===== config.mk =====
export PLATFORM = ihp-sg13g2
export DESIGN_NAME = seg7_scan_driver
export DESIGN_NICKNAME = d
export VERILOG_FILES = /design/src/rtl/seg7_scan_driver.sv
export SDC_FILE = /design/constraint.sdc
export NUM_CORES = 1
export LEC_CHECK = 0
export BUFFER_PORTS_ARGS = -buffer_cell sg13g2_buf_2
export CAP_MARGIN = 20
export CORE_MARGIN = 35
export CORE_UTILIZATION = 50
export CTS_BUF_LIST = sg13g2_buf_8
export CTS_CLUSTER_DIAMETER = 50
export DETAILED_ROUTE_END_ITERATION = 8
export PLACE_DENSITY_LB_ADDON = 0.2
export SETUP_SLACK_MARGIN = 0.3
export SYNTH_ARGS = -nofsm -noshare
export SYNTH_HDL_FRONTEND = slang
export SYNTH_SLANG_ARGS = --single-unit

===== constraint.sdc =====
create_clock -name clk -period 1.3 [get_ports clk]
set_input_delay 0.195 -clock clk [delete_from_list [all_inputs] [get_ports clk]]
set_output_delay 0.195 -clock clk [all_outputs]
set_load 0.005 [all_outputs]

===== src/rtl/seg7_scan_driver.sv =====
// seg7_scan_driver: time-multiplexed NDIG-digit 7-segment driver with frame-coherent input snapshot
module seg7_scan_driver #(
    parameter int NDIG         = 8,
    parameter int PRESC        = 100000,
    parameter int GUARD        = 2,
    parameter int BLINK_FRAMES = 64
) (
    input  logic              clk,
    input  logic              rst,
    input  logic              en,
    input  logic [4*NDIG-1:0] digits,
    input  logic [NDIG-1:0]   dp,
    input  logic [NDIG-1:0]   dig_en,
    input  logic [NDIG-1:0]   blink,
    input  logic              lz_blank,
    output logic [7:0]        an,
    output logic [7:0]        sgm,
    output logic              frame_start
);
    localparam int PW = $clog2(PRESC);
    localparam int IW = NDIG > 1 ? $clog2(NDIG) : 1;
    localparam int FW = BLINK_FRAMES > 1 ? $clog2(BLINK_FRAMES) : 1;
    localparam logic [6:0] GLYPH [16] = '{
        7'h40, 7'h79, 7'h24, 7'h30, 7'h19, 7'h12, 7'h02, 7'h78,
        7'h00, 7'h10, 7'h08, 7'h03, 7'h46, 7'h21, 7'h06, 7'h0E
    };

    logic [PW-1:0]     presc_q, presc_d;
    logic [IW-1:0]     idx_q, idx_d;
    logic [4*NDIG-1:0] dig_q, dig_d;
    logic [NDIG-1:0]   dp_q, dp_d, den_q, den_d, blink_q, blink_d;
    logic              load_pend_q, load_pend_d;
    logic [FW-1:0]     frame_q, frame_d;
    logic              phase_q, phase_d;
    logic [7:0]        an_q, an_d, sgm_q, sgm_d;
    logic              frame_start_q, frame_start_d;
    logic              tick, last, load, zrun, lz_dark, dark;
    logic [NDIG-1:0]   lead_zero;
    logic [3:0]        cur;

    // Flag digits that are zero along with every more-significant digit
    always_comb begin
        zrun      = 1'b1;
        lead_zero = '0;
        for (int k = NDIG - 1; k >= 0; k--) begin
            zrun         = zrun && dig_q[4*k +: 4] == 4'h0;
            lead_zero[k] = zrun;
        end
    end

    // Scan sequencing, snapshot loading, blink phase and next display outputs
    always_comb begin
        tick          = en && presc_q == PW'(PRESC - 1);
        last          = idx_q == IW'(NDIG - 1);
        load          = (tick && last) || (en && load_pend_q);
        presc_d       = tick ? '0 : presc_q + PW'(en);
        idx_d         = tick ? (last ? '0 : idx_q + 1'b1) : idx_q;
        dig_d         = load ? digits : dig_q;
        dp_d          = load ? dp : dp_q;
        den_d         = load ? dig_en : den_q;
        blink_d       = load ? blink : blink_q;
        load_pend_d   = load_pend_q && !load;
        frame_d       = load ? (frame_q == FW'(BLINK_FRAMES - 1) ? '0 : frame_q + 1'b1) : frame_q;
        phase_d       = phase_q ^ (load && frame_q == FW'(BLINK_FRAMES - 1));
        frame_start_d = load;
        cur           = dig_q[{idx_q, 2'b00} +: 4];
        dark          = !den_q[idx_q] || (blink_q[idx_q] && phase_q);
        lz_dark       = lz_blank && idx_q != '0 && lead_zero[idx_q];
        an_d          = en && presc_q >= PW'(GUARD) ? ~(8'd1 << idx_q) : 8'hFF;
        sgm_d         = !en || dark ? 8'hFF : {~dp_q[idx_q], lz_dark ? 7'h7F : GLYPH[cur]};
    end

    // State and registered outputs; reset darkens the display immediately
    always_ff @(posedge clk or negedge rst) begin
        if (!rst) begin
            presc_q       <= '0;
            idx_q         <= '0;
            dig_q         <= '0;
            dp_q          <= '0;
            den_q         <= '0;
            blink_q       <= '0;
            load_pend_q   <= 1'b1;
            frame_q       <= '0;
            phase_q       <= 1'b0;
            an_q          <= 8'hFF;
            sgm_q         <= 8'hFF;
            frame_start_q <= 1'b0;
        end else begin
            presc_q       <= presc_d;
            idx_q         <= idx_d;
            dig_q         <= dig_d;
            dp_q          <= dp_d;
            den_q         <= den_d;
            blink_q       <= blink_d;
            load_pend_q   <= load_pend_d;
            frame_q       <= frame_d;
            phase_q       <= phase_d;
            an_q          <= an_d;
            sgm_q         <= sgm_d;
            frame_start_q <= frame_start_d;
        end
    end

    assign an          = an_q;
    assign sgm         = sgm_q;
    assign frame_start = frame_start_q;
endmodule


# After elaboration in Yosys (flattened, before gate mapping)
# Memory sizes are Yosys's and may differ from the RTL's.
# Index checks and enable logic that the tools add are counted.
word_totals:
  ff_bits: 101
  rom_bits: 112
  inputBits: 60
  wordCells: 75
  memories: 1
classes:
  addsub: 3
  n_lt_le_gt_ge: 3
  eq_ne: 3
  n_shift: 2
  mux: 16
  bitwise: 4
  n_reduce_logical: 31
mem_list:
  columns: ["memory", "words", "width", "read_ports", "rd_ports_with_merged_regs", "write_ports", "line_no", "rtl"]
  rows:
  - ["(name not given)", 16, 7, 1, 0, 0, "70", "sgm_d = !en || dark ? 8'hFF : {~dp_q[idx_q], lz_dark ? 7'h7F : GLYPH[cur]};"]
ops:
  columns: ["op", "n"]
  rows:
  - ["$logic_not 4->1", 8]
  - ["$shiftx 32x6->4", 1]
  - ["$mux 7", 3]
  - ["$add 17x1->17", 1]
  - ["$eq 17x17->1 const B", 1]
  - ["$ge 17x2->1 const B", 1]
  - ["$mux 17", 1]
  - ["$logic_and 1x1->1", 16]
  - ["$mux 8", 2]
  - ["$bmux 1 s3", 4]
  - ["$not 8->8", 1]
  - ["$shl 1x3->8 const A", 1]
  - ["$add 6x1->6 const B", 1]
  - ["$eq 6x6->1 const B", 1]
  - ["$mux 6", 1]
  - ["$ge 5x5->1 const B", 1]
  - ["$not 4->5", 1]
  - ["$lt 3x4->1 const B", 1]
  - ["$mux 1", 4]
  - ["$add 3x1->3 const B", 1]
  - ["$eq 3x3->1 const B", 1]
  - ["$logic_not 1->1", 3]
  - ["$logic_or 1x1->1", 3]
  - ["$mux 3", 1]
  - ["other kinds (3)", 3]

# Depth between registers and ports, before layout
# Gate-level depths: netlist of the first run.
depth:
  word_depth: 13
  mapped_depth: 11
  mapped_depth_nobuf: 7

# Worst setup path after synthesis of the first run
# Ideal clock, no wire load.
synth_path:
  path_type: "input-to-reg"
  from: "input en"
  to: "register frame_q[2]"
  setup_time_ns: 0.123
  t_arrival_ns: 1.250
  required_ns: 1.177
  setup_slack_ns: -0.073
  stages: 11
  path_cell_list: "buf_16 -> and3_1 -> buf_8 -> and2_2 -> and4_1 -> buf_8 -> a21oi_2 -> inv_8 -> buf_16 -> nand3_1 -> xnor2_1"
synth_between:
  elab_chain_len: 3
  elab_cells_between_ends: 4
  classes_between: "4 x reduce/logical"
synth_rtl:
  columns: ["item", "line_no", "rtl"]
  rows:
  - ["start: declaration", "10", "input logic en,"]
  - ["$logic_and 1x1->1", "53", "tick = en && presc_q == PW'(PRESC - 1);"]
  - ["$logic_and 1x1->1", "55", "load = (tick && last) || (en && load_pend_q);"]
  - ["$logic_or 1x1->1 *", "55", null]
  - ["end signal: assignment", "96", "frame_q <= frame_d;"]
  - ["end: declaration", "33", "logic [FW-1:0] frame_q, frame_d;"]
# Mark *: on every way between the ends. The rest lies on a longest branch, timed or not.
# A chain may end at the register's enable or synchronous reset.

# Worst setup path after layout of the first run
layout_path:
  from: "register presc_q[14]"
  to: "register phase_q"
layout_between:
  elab_chain_len: 6
layout_rtl:
  columns: ["item", "line_no", "rtl"]
  rows:
  - ["start: declaration", "28", "logic [PW-1:0] presc_q, presc_d;"]
  - ["start signal: assignment", "89", "presc_q <= presc_d;"]
  - ["$eq 17x17->1", "53", null]
  - ["$logic_and 1x1->1", "53", null]
  - ["$logic_and 1x1->1", "55", null]
  - ["$logic_or 1x1->1", "55", null]
  - ["$logic_and 1x1->1", "64", "phase_d = phase_q ^ (load && frame_q == FW'(BLINK_FRAMES - 1));"]
  - ["$xor 1x1->1", "64", null]
  - ["net phase_d", "34", "logic phase_q, phase_d;"]
  - ["end signal: assignment", "97", "phase_q <= phase_d;"]
  - ["end: declaration", "34", null]
# The timed path passes the listed nets, and every way through them passes these cells.

==> flow_summary.toml, run 1 <==
[run_status]
status = "finished with violations"
violations = "fanout limit, setup timing"

[placed_design]
postPlaceCellArea_um2 = 10100
place_congestion = 0.524
placed_cells = 546
post-place-ws_ns = -0.0557
port-buffer-count = 76
dp.final_hpwl_mm = 13.1

[clocking]
cts_made_buffers = 17
cts_max_path_buffers = 2
cts_root_buf = "buf_8"
tritoncts = "built"
cts_max_level = 4
path_clk_slew_ns = 0.03
insertion_delay_ns = 0.23
clock-sinks = 101

[layout]
n_antenna_cell = 0
fill_cells = 807
final_cells = 607
drive_gt1_share_pct = 33.8
final_cell_mix = "buf_2, dfrbpq_1, buf_1"
syn_to_final_growth_pct = 29.5
fin_area_um2 = 11500
layout_commonest_cell = "buf_2"
num-nets-final = 658

[grt]
grt_pass1_vias = 3776
grt_first_pass_wirelength_mm = 25.6
antenna_found_initial = 0
track_usage_pct = 5.40
grt_max_degree = 17
grt_overflow = 0

[timing]
grt_setup_unrepaired = "true"
fin_setup_tns_ns = -1.67
min_period_over_period_pct = 105
finalWorstSetupSlack_ns = -0.0639
setup_viol = 58
tightestPinTransition_ns = 0.234
maxSlewHeadroom_pct = 90.7
skew_ns = 0.0109
maxSlewViolCount = 0
hold_viol = 0
period_needed_ns = 1.36
timing.fmax_mhz = 733
drv_fanout = 1

[floorplanning]
die_y_um = 203
taps = 0
core_um2 = 17100
start_util_pct = 52.0
die_area_um2 = 41300
io_pins = 77
core.rowCount = 34
die_x_um = 203

[route]
detail_route.iter0.violations = 135
wl_per_cell_um = 28.2
wirelength_mm = 17.1
routed-via-count = 3538
drt_pass1_iterations = 4
drtAntennaViolNets = 0
avgViaCountPerCell = 5.83
drc_errors = 0

[critical_path]
critPathLaunchType = "flop"
path_class = "flop to flop"
crit_fanout = 7
arrival_ns = 1.48
cp-end-kind = "flop"
crit_family = "simple AND/OR/NAND/NOR gates"
max_stage_delay_ns = 0.22
required_ns = 1.41
cp_slowest_cell = "and4_2"
critPathBufInv = 2
critical_path.cell_chain = "or4_1 -> nor4_2 -> and4_2 -> a21oi_2 -> inv_8 -> buf_16 -> nand4_1 -> xnor2_1"

[yosys]
netlist_area_um2 = 8890
synth_flop_cell = "dfrbpq_1"
yosys_warnings = 1
syn_avg_cell_area_um2 = 21.9
synth_cell_types = 38
yosysTopAreaCell = "dfrbpq_1"
ys_ff_latch = 101
synth_nets = 465
ys_seq_area_share_pct = 55.7
synth_area_leaders = "dfrbpq_1, mux2_1, xnor2_1"
yosysTopAreaCellShare_pct = 55.7
syn_inst = 405

[worst_hold_path]
hp-class = "primary input to flop"

[power]
p_leak_uw = 0.441
ir_drop_uv = 12000
p_per_area_nw_per_um2 = 791
fin_total_pwr_uw = 9110

[run]
maxCapViolations = 0
path summary, 6_finish.rpt:
check                                             from                     end  slack (ns)  cells after the start
worst max-delay path             presc_q[14]$_DFF_PN0_       phase_q$_DFF_PN0_       -0.06                      8
worst min-delay path                         digits[2]    dig_q[2]$_DFFE_PN0P_        0.15                      2
worst max register to register   presc_q[14]$_DFF_PN0_       phase_q$_DFF_PN0_       -0.06                      8
worst min register to register  frame_q[5]$_DFFE_PN0P_  frame_q[5]$_DFFE_PN0P_        0.28                      1
max in group asynchronous                          rst    presc_q[1]$_DFF_PN0_        0.69                      3
min in group asynchronous                          rst   dig_q[19]$_DFFE_PN0P_        0.22                      1
state kept, by name, indices dropped and copies added (netlist names):
name / cells
blink_q: 8
idx_q: 3
an: 8
presc_q: 17
dp_q: 8
frame_start: 1
den_q: 8
sgm: 8
load_pend_q: 1
dig_q: 32
phase_q: 1
frame_q: 6
through the flow:
| step | utilization [%] | hold WS, ns |
|---|---|---|
| 2_1_floorplan | - | 0.257 |
| 5_1_grt | 67.3 | 0.121 |
| 3_5_place_dp | 59.1 | 0.278 |
| 6_report | 67.3 | 0.149 |
| 4_1_cts | 64.4 | 0.131 |
| 3_3_place_gp | 59.1 | 0.269 |
repair_timing:
action / in CTS / in global routing
endpoints found under the hold margin: 0 / 0
pin swaps: 19 / 19
endpoints found under the setup margin: 94 / 95
gates resized for setup: 45 / 41
hold buffers: 0 / 0
setup buffers: 17 / 16
power by group:
part,internal (uW),switching (uW)
sequential,5320,388
combinational,1020,655
clock,978,746
total,7320,1790
layout make-up:
type	count	area (um2)	area share, %
clock buffers	17	401	3.48
clock inverters	11	59.9	0.520
multi-input cells	250	3490	30.4
inverters	31	185	1.61
flip-flops and latches	101	4960	43.1
repair buffers	197	2410	21.0
logic make-up (layout without fill, tap and decap cells):
kind of cell	after synthesis	count (layout)	synth area share, %
and+or+nand+nor	120	120	13.1
DFF	101	101	55.7
muxes	74	74	16.6
xor gates and xnor gates	26	26	4.25
AOI/OAI and AO/OA	30	30	3.45
buffers and inverters	54	256	6.98
Yosys cell counts (4+ instances only):
cell	instances
o21ai_1	8
inv_1	29
mux4_1	6
a21oi_1	14
nor2_1	24
xnor2_1	19
mux2_2	7
nand4_1	7
xor2_1	7
a221oi_1	4
buf_2	5
nand2b_1	7
nand2_1	13
mux2_1	61
nor2b_1	6
dfrbpq_1	101
nor4_1	11
buf_8	10
nor3_1	13
nand3_1	8
and2_1	8
and3_1	7
metal layers:
layer	wire, um	vias to the layer above	global-route usage, %
Metal1	-	1894	-
Metal2	9050	1591	12.7
Metal3	7790	51	9.21
Metal4	288	2	0
Metal5	15	-	0
No activity file was read; power rests on OpenSTA's default activity.
==> run 2: changes to the inputs <==
==> constraint.sdc (replaced) <==
create_clock -name clk -period 1.69 [get_ports clk]
set_input_delay 0.2535 -clock clk [delete_from_list [all_inputs] [get_ports clk]]
set_output_delay 0.2535 -clock clk [all_outputs]
set_load 0.005 [all_outputs]
==> run 2 against run 1 <==
Against the previous run: the flow finishes with violations (fanout limit); core utilization down 6.3 points; clock skew fell by 0.0068 ns; critical path depth unchanged; power fell by 25%; clock-buffer cell count did not move; sequential cell count stayed put; design area shrank 9.3%; die area unchanged; register-to-register slack improved by 0.33 ns; first-iteration DRC count is 18% lower; wire length down 4.8%; critical path type unchanged; critical endpoint is now frame_q[4]$_DFFE_PN0P_; highest routed layer is now Metal4.
==> flow_summary.toml, run 2 (synthesized netlist as in run 1, its figures left out) <==
[layout]
fill_cells = 865
layout_commonest_cell = "dfrbpq_1"
final_cell_mix = "dfrbpq_1, buf_2, mux2_1"
syn_to_final_growth_pct = 17.5
final_cells = 561
utilization_pct = 61.1
num-nets-final = 612
ff_latch_area_um2 = 4960
top_register = "dig_q"
drive_gt1_share_pct = 27.5
n_antenna_cell = 0
largestRegisters = "dig_q (32), presc_q (17)"
multi_input_area_um2 = 3390
largest_register_ffs = 32

[timing]
period_needed_ns = 1.42
min_period_over_period_pct = 84.1
grt_setup_unrepaired = "true"
maxSlewViolCount = 0
maxSlewHeadroom_pct = 89.5
skew_ns = 0.00407
drv_fanout = 1
timing.fmax_mhz = 704
setup_viol = 0
hold_viol = 0
fin_setup_tns_ns = 0
tightestPinTransition_ns = 0.262

[clocking]
path_clk_slew_ns = 0.03
insertion_delay_ns = 0.23
clock-sinks = 101
cts_made_buffers = 17
tritoncts = "built"
cts_root_buf = "buf_8"
cts_max_path_buffers = 2
cts_max_level = 4
holdBufCountCts = 0

[route]
routed-via-count = 3297
drtAntennaViolNets = 0
detail_route.iter0.violations = 111
drc_errors = 0
wl_per_cell_um = 29.1
drt_pass1_iterations = 4
wirelength_mm = 16.3
avgViaCountPerCell = 5.88

[power]
p_per_area_nw_per_um2 = 650
p_leak_uw = 0.487
ir_drop_uv = 7690

[critical_path]
required_ns = 1.79
cp_num_cells = 8
crit_family = "simple AND/OR/NAND/NOR gates"
max_stage_delay_ns = 0.22
cp-end-kind = "flop"
crit_fanout = 6
critPathLaunchType = "flop"
cp_slowest_cell = "or4_1"
critPathBufInv = 2
ff2ff_path_depth = 8
critical_path.cell_chain = "or4_1 -> nor4_2 -> and4_1 -> a21oi_2 -> inv_8 -> buf_1 -> nand4_1 -> xnor2_1"
path_class = "flop to flop"
arrival_ns = 1.52

[placed_design]
dp.final_hpwl_mm = 12.7
port-buffer-count = 76
place_congestion = 0.521
placed_cells = 510

[grt]
grt_first_pass_wirelength_mm = 24.2
grt_overflow = 0
grt-busiest-layer = "Metal2"
antenna_found_initial = 0
grt_util_metal4_pct = 0
grt_max_degree = 17
metal2_usage_pct = 11.9
grtUsagemetal3_pct = 8.90
grt_pass1_vias = 3545
track_usage_pct = 5.14

[run_status]
status = "finished with violations"
violations = "fanout limit"

[floorplanning]
die_y_um = 203
start_util_pct = 52.0
taps = 0
core.rowCount = 34
die_x_um = 203
io_pins = 77
die_area_um2 = 41300
core_um2 = 17100

[worst_hold_path]
holdPathStages = 2
hp-class = "primary input to flop"

[run]
maxCapViolations = 0
run 2: cell count changes in the layout (fill, tap and decap cells not counted), moves of 4 or more:
cell     before  now
nor2_2       11    2
buf_2       100   89
nand2_2       6    1
nor2_1       13   22
nor3_1        4    8
buf_1        65   49
nor3_2       11    7
buf_8        32   28
nand2_1       8   13
buf_16       14    0
run 2: routing by layer:
layer   wire length (um)  vias to the layer above
Metal5                 0                        -
Metal4               224                        0
Metal3              7460                       43
Metal2              8640                     1458
Metal1                 -                     1796
run 2: final timing paths:
path	from	to	slack (ns)
hold reg to reg	frame_q[5]$_DFFE_PN0P_	frame_q[5]$_DFFE_PN0P_	0.28
setup reg to reg	presc_q[12]$_DFF_PN0_	frame_q[4]$_DFFE_PN0P_	0.27
hold / removal	digits[1]	dig_q[1]$_DFFE_PN0P_	0.21
max in group asynchronous	rst	den_q[5]$_DFFE_PN0P_	0.89
setup / recovery	presc_q[12]$_DFF_PN0_	frame_q[4]$_DFFE_PN0P_	0.27
min in group asynchronous	rst	dig_q[23]$_DFFE_PN0P_	0.30
run 2: timing repair:
item | 4_1_cts | 5_1_grt
setup buffers | 5 | 18
gates resized for setup | 9 | 37
cloned | 0 | 0
pin swaps | 5 | 16
endpoints found under the setup margin | 43 | 54
hold endpoints to repair | 0 | 0
run 2: area by class of cell:
class | count | share of cell area, %
clock buffers | 17 | 3.84
clock inverters | 11 | 0.574
repair buffers | 151 | 13.9
flip-flops and latches | 101 | 47.5
inverters | 31 | 1.76
multi-input cells | 250 | 32.4
run 2: through the flow:
step	power, uW	setup slack [ns]	area [um2]	hold slack, ns
floorplan	5090	0.293	8890	0.257
global placement	5360	0.150	9600	0.272
detailed placement	5400	0.124	9600	0.276
CTS	6740	0.290	10100	0.194
global route	7060	0.170	10400	0.190
finish	6790	0.270	10400	0.211
run 2: power breakdown:
part | total, uW | switching, uW | internal [uW]
sequential | 4390 | 305 | 4090
combinational | 1070 | 419 | 647
clock | 1330 | 576 | 753
run 2: worst register-to-register path, stage delays in order (launching register included):
cell and delay, ns:
dfrbpq_2 0.19, or4_1 0.22, nor4_2 0.15, and4_1 0.21, a21oi_2 0.12, inv_8 0.06, buf_1 0.09, nand4_1 0.14
xnor2_1 0.12
==> run 3: changes to the inputs <==
--- a/config.mk
+++ b/config.mk
@@ -5,6 +5,7 @@
 export SDC_FILE = /design/constraint.sdc
 export NUM_CORES = 1
 export LEC_CHECK = 0
+export ABC_AREA = 1
 export BUFFER_PORTS_ARGS = -buffer_cell sg13g2_buf_2
 export CAP_MARGIN = 20
 export CORE_MARGIN = 35
==> constraint.sdc (replaced) <==
create_clock -name clk -period 1.3 [get_ports clk]
set_input_delay 0.195 -clock clk [delete_from_list [all_inputs] [get_ports clk]]
set_output_delay 0.195 -clock clk [all_outputs]
set_load 0.005 [all_outputs]
==> run 3 against run 2 <==
Against the previous run: the run ends with fanout limit, setup timing unresolved; clock-buffer cell count is the same; design area up 12%; die area is 3.6% lower; worst setup slack worse by 0.66 ns; maximum frequency decreased by 16%; highest routed layer is now Metal5; critical path type unchanged; largest cell class unchanged; synthesized area fell by 5.4%.
==> flow_summary.toml, run 3 <==
[run_status]
status = "finished with violations"
violations = "fanout limit, setup timing"

[placed_design]
dp.final_hpwl_mm = 14.0
placed_cells = 617
port-buffer-count = 76
place_congestion = 0.519

[grt]
antenna_found_initial = 0
grt_overflow = 0
grt_first_pass_wirelength_mm = 27.7
track_usage_pct = 6.16
grt_pass1_vias = 4143
grt_max_degree = 17

[clocking]
cts_root_buf = "buf_8"
path_clk_slew_ns = 0.04
cts_made_buffers = 17
clock-sinks = 101
cts_max_level = 4
cts_max_path_buffers = 2
holdBufCountCts = 0
insertion_delay_ns = 0.23
tritoncts = "built"

[timing]
grt_setup_unrepaired = "true"
timing.fmax_mhz = 593
drv_fanout = 1
hold_viol = 0
maxSlewViolCount = 0
tightestPinTransition_ns = 0.234
setup_viol = 79
skew_ns = 0.00715
min_period_over_period_pct = 130
period_needed_ns = 1.69
maxSlewHeadroom_pct = 90.6
fin_setup_tns_ns = -12.26
finalWorstSetupSlack_ns = -0.387

[route]
wl_metal3_mm = 8.34
wirelength_metal2_mm = 10.5
avgViaCountPerCell = 5.96
wirelength_mm = 20.0
drc_errors = 0
wl_per_cell_um = 28.3
drt_pass1_iterations = 5
routed-via-count = 4211
detail_route.iter0.violations = 260
drtAntennaViolNets = 0
metal4_length_mm = 1.13

[floorplanning]
die_x_um = 200
io_pins = 77
die_area_um2 = 39900
core_um2 = 16200
start_util_pct = 52.0
die_y_um = 200
taps = 0
core.rowCount = 33

[layout]
top_register = "dig_q"
n_antenna_cell = 0
syn_to_final_growth_pct = 39.6
final_cells = 706
num-nets-final = 757
largest_register_ffs = 32
utilization_pct = 72.6
final_cell_mix = "buf_2, buf_1, dfrbpq_1"
drive_gt1_share_pct = 35.8
largestRegisters = "dig_q (32), presc_q (17)"

[power]
p_leak_uw = 0.385
ir_drop_uv = 10500
fin_total_pwr_uw = 7380
p_per_area_nw_per_um2 = 629

[worst_hold_path]
holdPathStages = 3
hp-start = "digits[12]"
hp-class = "primary input to flop"
min_to = "dig_q[12]$_DFFE_PN0P_"

[critical_path]
max_stage_delay_ns = 0.19
worst-r2r-setup-slack_ns = -0.39
cp-end-kind = "flop"
critPathLaunchType = "flop"
cpMostUsedCell = "nor3_2"
r2r_end = "presc_q[16]$_DFF_PN0_"
crit_fanout = 5
required_ns = 1.41
critPathBufInv = 2
startpoint = "presc_q[0]$_DFF_PN0_"
ff2ff_path_depth = 11
path_class = "flop to flop"
crit_family = "simple AND/OR/NAND/NOR gates"
cp_slowest_cell = "dfrbpq_2"
r2r-start = "presc_q[0]$_DFF_PN0_"
arrival_ns = 1.80
critical_path.cell_chain = "nand2_2 -> nor3_2 -> nand4_1 -> buf_1 -> nor3_2 -> nand4_1 -> buf_2 -> nor3_2 -> nand3_1 -> nand2_1 -> nor2b_2"

[yosys]
synth_xor_area_share_pct = 2.24
synth-simple-area-share_pct = 15.5
yosys.cell_count.top_type = "dfrbpq_1"
synth_commonest_cells = "dfrbpq_1, inv_1, nand2_1, mux2_1, nor2_1"
synth_flop_cell = "dfrbpq_1"
syn_avg_cell_area_um2 = 18.3
yosysTopAreaCell = "dfrbpq_1"
synthMuxAreaShare_pct = 8.85
synth_cell_types = 27
ys_seq_area_share_pct = 58.9
syn_inst = 460
synth_compound_area_share_pct = 8.59
synth_nets = 520
netlist_area_um2 = 8410
synth_comb_area_leader = "simple AND/OR/NAND/NOR gates"
ys_ff_latch = 101
yosysTopAreaCellShare_pct = 58.9
synth_area_leaders = "dfrbpq_1, mux2_1, nand2_1"
yosys_warnings = 1

[run]
maxCapViolations = 0
-- run 3: cell type report --
cell class | instances | area [um2]
Inverter | 65 | 410
Clock inverter | 11 | 59.9
Clock buffer | 17 | 401
Fill cell | 669 | 4430
Multi-Input combinational cell | 277 | 3280
Sequential cell | 101 | 4960
Timing Repair Buffer | 235 | 2620
-- run 3: worst max-delay path by stage --
stage | slack, ns | to | cells after the start
final | -0.39 | presc_q[16]$_DFF_PN0_ | 11
after global routing | -0.49 | presc_q[16]$_DFF_PN0_ | 11
after CTS | -0.09 | presc_q[15]$_DFF_PN0_ | 9
after detailed placement | -0.15 | presc_q[15]$_DFF_PN0_ | 9
after global placement | -0.09 | dig_q[27]$_DFFE_PN0P_ | 11
after floorplan | -0.16 | presc_q[16]$_DFF_PN0_ | 9
-- run 3: cells by family (layout without fill, tap and decap cells) --
group | count (synthesis) | in the layout
buffers and inverters | 82 | 328
AND/OR/NAND/NOR | 151 | 151
multiplexers | 41 | 41
flip-flops | 101 | 101
XOR/XNOR | 13 | 13
AO/OA/AOI/OAI | 72 | 72
-- run 3: worst reg2reg max path: cells and delay by family, from the launching register on --
| kind | cells | stage delay (ns) |
|---|---|---|
| buf+inv | 2 | 0.25 |
| simple gates | 9 | 1.12 |
| flops | 1 | 0.19 |
-- run 3: power breakdown --
part | internal (uW) | switching, uW
combinational | 406 | 436
sequential | 4610 | 147
clock | 980 | 798
-- run 3: timing repair --
action | 4_1_cts | 5_1_grt
endpoints found under the hold margin | 0 | 0
endpoints found under the setup margin | 82 | 96
gates resized for setup | 69 | 73
setup buffers | 35 | 26
pin swaps | 21 | 44
-- run 3: routing by layer --
layer,vias to the layer above,global-route usage [%],share of wire [%]
Metal4,2,0.0774,5.7
Metal2,1906,15.3,53
Metal3,187,9.82,42
Metal1,2116,-,-
Metal5,-,0,0.030
-- run 3: per-stage QoR --
stage / area (um2) / hold slack, ns / worst slack, ns
floorplan: 8720 / 0.258 / -0.158
global placement: 9910 / 0.269 / -0.0885
detailed placement: 9910 / 0.271 / -0.153
CTS: 11100 / 0.110 / -0.0950
global route: 11700 / 0.106 / -0.486
finish: 11700 / 0.122 / -0.387
